**src/rtl/dac_pkg.sv**
```systemverilog
// dac_pkg: shared state encoding and default sizing for the DAC sample scheduler.
package dac_pkg;
  localparam int DATA_W_DEF = 10;
  localparam int SPI_CYCLES_DEF = 40;
  localparam int CNT_W_DEF = 16;
  typedef enum logic [1:0] {IDLE = 2'd0, GRANT = 2'd1, LOAD = 2'd2, WAIT = 2'd3} state_t;
endpackage

```
**src/rtl/dac_sample_sched_rr_arb2.sv**
```systemverilog
// rr_arb2: two-way round-robin arbiter; priority passes to the loser of each grant.
module rr_arb2 (
  input  logic sysclk,
  input  logic reset,
  input  logic en,
  input  logic req_a,
  input  logic req_b,
  output logic win_b,
  output logic any
);
  logic ptr_b;
  always_comb begin
    any = req_a | req_b;
    win_b = req_b & (~req_a | ptr_b);
  end
  always_ff @(posedge sysclk) begin
    if (reset) ptr_b <= 1'b0;
    else if (en & any) ptr_b <= ~win_b;
  end
endmodule

```
**src/rtl/dac_sample_sched.sv**
```systemverilog
// dac_sample_sched: grants one source per sample tick, strobes the DAC load and waits out the SPI window.
module dac_sample_sched
  import dac_pkg::*;
#(
  parameter int DATA_W = DATA_W_DEF,
  parameter int SPI_CYCLES = SPI_CYCLES_DEF,
  parameter int CNT_W = CNT_W_DEF
) (
  input  logic              sysclk,
  input  logic              reset,
  input  logic              tick,
  input  logic              req_a,
  input  logic [DATA_W-1:0] data_a,
  input  logic              req_b,
  input  logic [DATA_W-1:0] data_b,
  output logic              ack_a,
  output logic              ack_b,
  output logic [DATA_W-1:0] dac_data,
  output logic              dac_load,
  output logic              busy,
  output logic              grant_b,
  output logic              overrun,
  output logic [CNT_W-1:0]  sample_cnt,
  output logic [CNT_W-1:0]  miss_cnt
);
  localparam int WC_W = $clog2(SPI_CYCLES);
  localparam logic [WC_W-1:0] WAIT_LD = WC_W'(SPI_CYCLES - 1);
  state_t state, nxt;
  logic [WC_W-1:0] wcnt;
  logic win_b, any, start;
  rr_arb2 u_arb (
    .sysclk(sysclk),
    .reset(reset),
    .en(start),
    .req_a(req_a),
    .req_b(req_b),
    .win_b(win_b),
    .any(any)
  );
  always_comb begin
    nxt = state;
    start = (state == IDLE) & tick & any;
    case (state)
      IDLE:    nxt = start ? GRANT : IDLE;
      GRANT:   nxt = LOAD;
      LOAD:    nxt = WAIT;
      default: nxt = (wcnt == WC_W'(1)) ? IDLE : WAIT;
    endcase
    busy = state != IDLE;
    // strobes are masked while reset is asserted so an aborted transfer emits nothing
    ack_a = (state == GRANT) & ~grant_b & ~reset;
    ack_b = (state == GRANT) & grant_b & ~reset;
    dac_load = (state == LOAD) & ~reset;
  end
  always_ff @(posedge sysclk) begin
    if (reset) begin
      state <= IDLE;
      wcnt <= '0;
      dac_data <= '0;
      grant_b <= 1'b0;
      overrun <= 1'b0;
      sample_cnt <= '0;
      miss_cnt <= '0;
    end else begin
      state <= nxt;
      if (start) begin
        dac_data <= win_b ? data_b : data_a;
        grant_b <= win_b;
      end
      if (state == LOAD) begin
        sample_cnt <= sample_cnt + 1'b1;
        wcnt <= WAIT_LD;
      end else if (state == WAIT) wcnt <= wcnt - 1'b1;
      if (tick & busy) overrun <= 1'b1;
      if ((state == IDLE) & tick & ~any & ~&miss_cnt) miss_cnt <= miss_cnt + 1'b1;
    end
  end
endmodule

```
**config.mk**
```make
export PLATFORM = ihp-sg13g2
export DESIGN_NAME = dac_sample_sched
export DESIGN_NICKNAME = d
export VERILOG_FILES = /design/src/rtl/dac_pkg.sv /design/src/rtl/dac_sample_sched_rr_arb2.sv /design/src/rtl/dac_sample_sched.sv
export SDC_FILE = /design/constraint.sdc
export NUM_CORES = 1
export LEC_CHECK = 0
export ABC_AREA = 1
export BUFFER_PORTS_ARGS = -buffer_cell sg13g2_buf_2
export CAP_MARGIN = 15
export CORE_MARGIN = 22
export CORE_UTILIZATION = 58
export DETAILED_ROUTE_END_ITERATION = 8
export PLACE_DENSITY = 0.89
export REMOVE_ABC_BUFFERS = 1
export SLEW_MARGIN = 40
export SYNTH_ARGS = -nofsm -noshare
export SYNTH_HDL_FRONTEND = slang
export SYNTH_SLANG_ARGS = --single-unit
```
**constraint.sdc**
```tcl
create_clock -name sysclk -period 4.5 [get_ports sysclk]
set_input_delay 0.9 -clock sysclk [delete_from_list [all_inputs] [get_ports sysclk]]
set_output_delay 0.9 -clock sysclk [all_outputs]
set_load 0.1 [all_outputs]
```
Word-level counts from Yosys, hierarchy flattened:

Cells that the tools add are included.

* bits in registers: 53
* logic and storage cells: 47

* reduce and logical (&&, ||, !) cells: 6
* $add $sub $neg: 3
* multiplexer cells: 6
* equality and inequality tests: 4
* bitwise operators: 19

Operators by type and width (count)
* adder 16 x 1 -> 16 bit, second input constant: 2
* AND reduction 16 bit: 1
* bitwise AND 1 bit: 12
* 2-to-1 mux 6 bit: 2
* 2-to-1 mux 10 bit: 1
* == test 6 x 1 -> 1 bit, second input constant: 1
* case mux 2 bit (3 select lines): 1
* subtractor 6 x 1 -> 6 bit, second input constant: 1
* NOT 1 bit: 5
* == test 2 bit, second input constant: 2
* nonzero test 2 bit: 2
* == test 2 x 1 -> 1 bit, second input constant: 1
* logical NOT 2 bit: 1
* 2-to-1 mux 2 bit: 1
* OR 1 bit: 2
* OR reduction 2 bit: 1
* logical NOT 1 bit: 1
* 2-to-1 mux 1 bit: 1

Depth between registers and ports, before layout:

Gate-level depths: netlist of the first run.

* depth in word-level cells: 5
* gate-level depth with buffers: 17

By module:

From an unflattened synthesis of the first run, not the netlist that was laid out.

* cell total of the unflattened synthesis: 297
* area, all modules: 4612.2 µm²

Modules (own cells, without submodules)
* dac_sample_sched: area an instance 4488.8 µm², times used 1, seq. area each 2547.4 µm², cells an instance 287
* rr_arb2: area an instance 123.4 µm², times used 1, seq. area each 49.0 µm², cells an instance 10

Least setup slack after synthesis of the first run:

No wires, ideal clock.

* kind: input -> output
* start point: input port reset
* end point: output port dac_load
* arrival: 1.915 ns
* cell stages on the path: 4
* slack: 1.685 ns
* path through: buf_1 buf_1 buf_1 nor2_1

* word-level cells in the longest chain between the ends: 2

RTL lines
* start: declaration: line dac_sample_sched.sv:10 `input logic reset,`
* NOT 1 bit: line dac_sample_sched.sv:53 `dac_load = (state == LOAD) & ~reset;`
* bitwise AND 1 bit: line dac_sample_sched.sv:53
* end: declaration: line dac_sample_sched.sv:19 `output logic dac_load,`

No other way between the ends.

Worst setup path in the final report of the first run:

* start point: input port reset
* end point: output port ack_b

* word-level cells in the longest chain between the ends: 2

RTL lines
* NOT 1 bit: line dac_sample_sched.sv:52 `ack_b = (state == GRANT) & grant_b & ~reset;`
* bitwise AND 1 bit: line dac_sample_sched.sv:52
* end: declaration: line dac_sample_sched.sv:17 `output logic ack_b,`

No other way between the ends.

==> reports/results.txt, run 1 <==
outcome: complete, no violations
largest family of logic cells by synthesized area: simple AND/OR/NAND/NOR gates
synthesized area per cell: 15.6 um^2
tap cells: 0
Detail Route Antenna Nets: 0
r2r endpoint: miss_cnt[1]
clock network fraction of design power: 16.7%
R2R depth: 12
cells after synthesis: 309
slowest CP cell: buf_2
Worst R2R Start: miss_cnt[1]
startpoint class of the critical path: input port
WP data required: 3.60 ns
Post CTS Setup Buffer Count: 0
Num Clock Sinks: 53
worst skew pair latency: 0.23 ns
vias post-DR: 2283
Final setup violation count: 0
starting density of the core: 61.1%
initial DRC count: 117
post-synthesis sequential area ratio: 53.9%
Synth Register Bits: 53
compound-gate portion of the synthesized area: 8.40%
DR WL Metal3: 3910 um
full die area: 18300 um^2
first-pass GRT wire length: 14700 um
Post-Route Utilization: 75.9%
most frequent cells in the layout: buf_2, nor2_1, dfrbpq_1, tiehi, nand2_1
Routability Congestion: 0.548
io pins: 73
leakage power: 151 nW
CP endpoint kind: output port
fin crit share: 54.5%
GRT Residual Overflow: 0
DR WL/cell: 21.1 um
Tightest Pin Transition: 0.279 ns
Post-CTS Resized: 0
net switching power: 0.247 mW
dpl hpwl: 7790 um
wl on Metal2: 5400 um
hold depth: 2
max incr delay on CP: 0.23 ns
core area: 7890 um^2
xor and xnor area share after synthesis: 3.62%
H-Tree Depth: 3
commonest non-fill, non-tap cell in the layout: buf_2
Max Clock Freq: 0.407 GHz
Global Route Metal4 Usage: 0%
fin crit period: 2.45 ns
GR peak layer: Metal2
Seq pwr share: 66.3%
die width: 135 um
clk_skew: 0.00397 ns
GRT Metal3 Usage: 10.7%
CTS tree: built
sw frac: 23.7%
final wirelength: 9440 um
filler instances: 346
standard-cell row count: 23
drc violations: 0
antenna violations before repair: 0
Hold Crit Endpoint: overrun
Min-Delay Path Class: flip-flop to flip-flop
Distinct cells, synth: 28
largest net degree at the start of global routing: 9
Area Growth Syn to Fin: 24.3%
Power Dens Cells: 174 nW/um^2
TritonRoute pass-1 iters: 4
setup TNS: 0 ns
CP most frequent cell: buf_2
Total Routing Usage GR: 7.35%
number of antenna cells inserted: 0
Chip Height: 135 um
Worst VDD drop: 1.91 mV
max-cap check violation count: 0
Reg clk slew, reported paths: 0.05 ns
Root Driver: buf_4
RSZ-0062 raised after global routing: no
mux cell area share after synthesis: 0%
CTS max path bufs: 2
final hold violation count: 0
vias per cell: 5.10
critical path arrival: 1.55 ns
Slew Viols, Final: 0
grt Metal2 use: 19.9%
cts hold-fix bufs: 0
share of layout cells above drive strength 1: 21.4%
P_int: 0.795 mW
number of max-fanout violations in the final report: 0
yosys warns: 1
port buffer count: 72
Mapped Area: 4820 um^2
vias in the first global route: 2356
CP Cell Sequence: buf_2 -> inv_1 -> nand3_1 -> nor2b_1 -> buf_2
Crit Path Max Fanout: 7
Setup Crit Path Kind: input port to output port
Slew HR: 88.9%
hold_sp: overrun
Metal4 wire len: 129 um
TritonCTS buffer count: 9
fin nets: 472
ys flop type: dfrbpq_1
R2R Setup Slk: 2.22 ns
post-synthesis simple-gate area fraction: 27.8%
combinational power share: 17.0%
state kept, by name, summed over array words and instances, names as in the netlist:
name and flops:
state 2, u_arb.ptr_b 1, dac_data 10, grant_b 1
miss_cnt 16, sample_cnt 16, overrun 1, wcnt 6
cell type report:
cell class | instances | area, um^2 | share of cell area (%)
Sequential cell | 53 | 2600 | 43.4
Multi-Input combinational cell | 211 | 1920 | 32.0
Clock inverter | 3 | 16.3 | 0.273
Timing Repair Buffer | 86 | 755 | 12.6
Clock buffer | 9 | 131 | 2.18
Inverter | 33 | 189 | 3.15
Tie cell | 53 | 385 | 6.42
kinds of logic after synthesis:
logic type / count (synthesis)
AOI/OAI and AO/OA: 40
xor gates and xnor gates: 12
buffers and inverters: 44
DFF: 53
other: 1
and+or+nand+nor: 159
synthesized netlist by cell type, types with 2 or more instances:
library cell  count  area share [%]
nor2_1           55             8.3
dfrbpq_1         53              54
nand2_1          35             5.3
inv_1            30             3.4
nand3_1          22             4.1
a21oi_1          21             4.0
nor3_1           17             3.2
nor2b_1          11             2.1
xnor2_1          11             3.3
o21ai_1           8             1.5
buf_1             7             1.1
a221oi_1          6             1.8
a22oi_1           5             1.1
nor3_2            5             1.7
nand2_2           3            0.68
and2_1            2            0.38
buf_2             2            0.38
inv_2             2            0.30
nand2b_1          2            0.38
nand4_1           2            0.45
nor2_2            2            0.45
nor2b_2           2            0.53
routing by layer:
metal / share of wire, % / vias up
Metal2: 57 / 980
Metal3: 41 / 27
Metal4: 1.4 / 0
Metal5: 0 / -
Metal1: - / 1276
critical path, delay by kind of cell:
| kind | cells | cell delay [ns] |
|---|---|---|
| buffers and inverters | 3 | 0.42 |
| and+or+nand+nor | 2 | 0.23 |
per-stage QoR:
stage / power, mW / instance area, um^2 / hold slack, ns / setup WS [ns] / cells
final: 1.04 / 5990 / 0.298 / 2.05 / 448
after global routing: 1.08 / 5990 / 0.318 / 1.97 / 448
after CTS: 1.05 / 5990 / 0.302 / 2.05 / 448
after detailed placement: 0.876 / 5840 / 0.289 / 2.05 / 436
after global placement: 0.871 / 5840 / 0.271 / 2.06 / 436
after floorplan: 0.828 / 5090 / 0.274 / 1.77 / 350
power groups by stage:
stage / sequential (mW) / combinational, mW / clock (mW)
2_1_floorplan: 0.755 / 0.0724 / 0
3_3_place_gp: 0.699 / 0.172 / 0
3_5_place_dp: 0.700 / 0.176 / 0
4_1_cts: 0.690 / 0.177 / 0.181
5_1_grt: 0.692 / 0.192 / 0.195
6_report: 0.691 / 0.178 / 0.174
how the worst max path moves through the flow:
stage | from | end | slack, ns | depth (start not counted)
after floorplan | reset | ack_b | 1.77 | 3
after global placement | reset | ack_a | 2.06 | 5
after detailed placement | reset | ack_a | 2.05 | 5
after CTS | reset | ack_a | 2.05 | 5
after global routing | reset | ack_a | 1.97 | 5
final | reset | ack_b | 2.05 | 5
Note: power is estimated with default switching activity, not from simulation.
==> inputs of run 2 (changes only) <==
--- a/config.mk
+++ b/config.mk
@@ -9,9 +9,9 @@
 export BUFFER_PORTS_ARGS = -buffer_cell sg13g2_buf_2
 export CAP_MARGIN = 15
 export CORE_MARGIN = 22
-export CORE_UTILIZATION = 58
+export CORE_UTILIZATION = 54
 export DETAILED_ROUTE_END_ITERATION = 8
-export PLACE_DENSITY = 0.89
+export PLACE_DENSITY = 0.84
 export REMOVE_ABC_BUFFERS = 1
 export SLEW_MARGIN = 40
 export SYNTH_ARGS = -nofsm -noshare
==> constraint.sdc (replaced) <==
create_clock -name sysclk -period 2.5 [get_ports sysclk]
set_input_delay 0.5 -clock sysclk [delete_from_list [all_inputs] [get_ports sysclk]]
set_output_delay 0.5 -clock sysclk [all_outputs]
set_load 0.1 [all_outputs]
==> reports/results.txt, run 2 (synthesis results as in run 1) <==
outcome: complete, no violations
vias in the first global route: 2310
cts hold-fix bufs: 0
leakage power: 184 nW
standard-cell row count: 24
RSZ-0062 raised after global routing: no
fin crit period: 2.20 ns
final wirelength: 9440 um
first-pass GRT wire length: 14800 um
slowest CP cell: nand3_1
number of max-fanout violations in the final report: 0
TritonCTS buffer count: 9
Metal4 wire len: 213 um
GRT Metal3 Usage: 10.4%
R2R depth: 12
placed cells: 435
Largest regs: miss_cnt (16), sample_cnt (16), dac_data (10)
dpl hpwl: 7820 um
max-cap check violation count: 0
Global Route Metal4 Usage: 0%
CP Cell Sequence: nand2_2 -> nor3_2 -> nand4_1 -> nor3_2 -> nand4_1 -> nor3_2 -> nand3_1 -> nand2_2 -> inv_4 -> buf_1 -> nor2_1 -> nor2_1
final hold violation count: 0
port buffer count: 72
GRT Residual Overflow: 0
Post-CTS Resized: 0
wl on Metal2: 5240 um
CTS max path bufs: 2
initial DRC count: 107
multi-input logic area: 1920 um^2
Slew HR: 88.3%
Hold Crit Endpoint: overrun
vias per cell: 5.05
tap cells: 0
hold slack: 0.304 ns
final non-filler cell total: 447
number of antenna cells inserted: 0
core area: 8530 um^2
Root Driver: buf_4
startpoint class of the critical path: flip-flop
FF/Latch Area: 2600 um^2
Detail Route Antenna Nets: 0
critical path arrival: 2.32 ns
Total Routing Usage GR: 6.88%
die width: 138 um
fin nets: 471
max incr delay on CP: 0.31 ns
GR peak layer: Metal2
DR WL/cell: 21.1 um
setup TNS: 0 ns
Area Growth Syn to Fin: 24.2%
H-Tree Depth: 3
r2r endpoint: miss_cnt[2]
CP most frequent cell: nor3_2
Final setup violation count: 0
grt Metal2 use: 18.1%
vias post-DR: 2257
antenna violations before repair: 0
CP Launch Point: miss_cnt[1]
hold_sp: overrun
DR WL Metal3: 3980 um
starting density of the core: 56.4%
Slew Viols, Final: 0
WP data required: 2.62 ns
Tightest Pin Transition: 0.292 ns
hold depth: 2
Chip Height: 138 um
Power Dens Cells: 313 nW/um^2
filler instances: 440
Worst R2R Start: miss_cnt[1]
drc violations: 0
Post CTS Setup Buffer Count: 0
TritonRoute pass-1 iters: 4
CP endpoint kind: flip-flop
Max Clock Freq: 0.454 GHz
CTS tree: built
most frequent cells in the layout: buf_2, nor2_1, dfrbpq_1, tiehi, nand2_1
Min-Delay Path Class: flip-flop to flip-flop
Reg clk slew, reported paths: 0.05 ns
io pins: 73
clk_skew: 0.00547 ns
commonest non-fill, non-tap cell in the layout: buf_2
full die area: 19200 um^2
share of layout cells above drive strength 1: 21.5%
Setup Crit Path Kind: flip-flop to flip-flop
fin crit share: 88.1%
R2R Setup Slk: 0.30 ns
largest net degree at the start of global routing: 9
Num Clock Sinks: 53
worst skew pair latency: 0.23 ns
Crit Path Max Fanout: 8
Routability Congestion: 0.544
Worst VDD drop: 2.32 mV
==> run 2: changes by cell type in the layout (fill, tap and decap cells not counted), sizes merged <==
cell  delta
buf      -1
==> run 2: area by class of cell <==
type,instances,area share (%)
Inverter,33,3.15
Timing Repair Buffer,85,12.5
Clock inverter,3,0.273
Multi-Input combinational cell,211,32.1
Clock buffer,9,2.18
Sequential cell,53,43.4
Tie cell,53,6.43
==> run 2: how the worst max path moves through the flow <==
| stage | end | slack, ns | depth (start not counted) |
|---|---|---|---|
| global placement | miss_cnt[2] | 0.48 | 12 |
| floorplan | miss_cnt[9] | 0.20 | 11 |
| CTS | miss_cnt[8] | 0.31 | 12 |
| global route | miss_cnt[3] | 0.01 | 12 |
| detailed placement | miss_cnt[8] | 0.33 | 12 |
| finish | miss_cnt[2] | 0.30 | 12 |
==> run 2: where the power goes <==
part | switching [mW] | total, mW | internal [mW]
clock network | 0.178 | 0.315 | 0.137
registers | 0.0266 | 1.24 | 1.22
logic | 0.238 | 0.316 | 0.0773
==> run 2: per-stage QoR <==
step / power (mW) / area (um^2) / setup WS [ns] / utilization, %
after global placement: 1.57 / 5840 / 0.484 / 68.4
after floorplan: 1.49 / 5090 / 0.196 / -
after CTS: 1.88 / 5980 / 0.306 / 70.1
after detailed placement: 1.57 / 5840 / 0.331 / 68.4
final: 1.87 / 5980 / 0.296 / 70.1
after global routing: 1.94 / 5980 / 0.0139 / 70.1
==> run 2: worst max-delay path, delay by kind of cell (launching register included) <==
family	cells	cell delay, ns
AND/OR/NAND/NOR	10	1.68
buffers and inverters	2	0.18
flip-flops	1	0.23
==> run 2: per-layer routing <==
metal   part of all wire [%]  vias up
Metal1                     -     1266
Metal2                    56      955
Metal3                    42       36
Metal4                   2.3        0
Metal5                     0        -
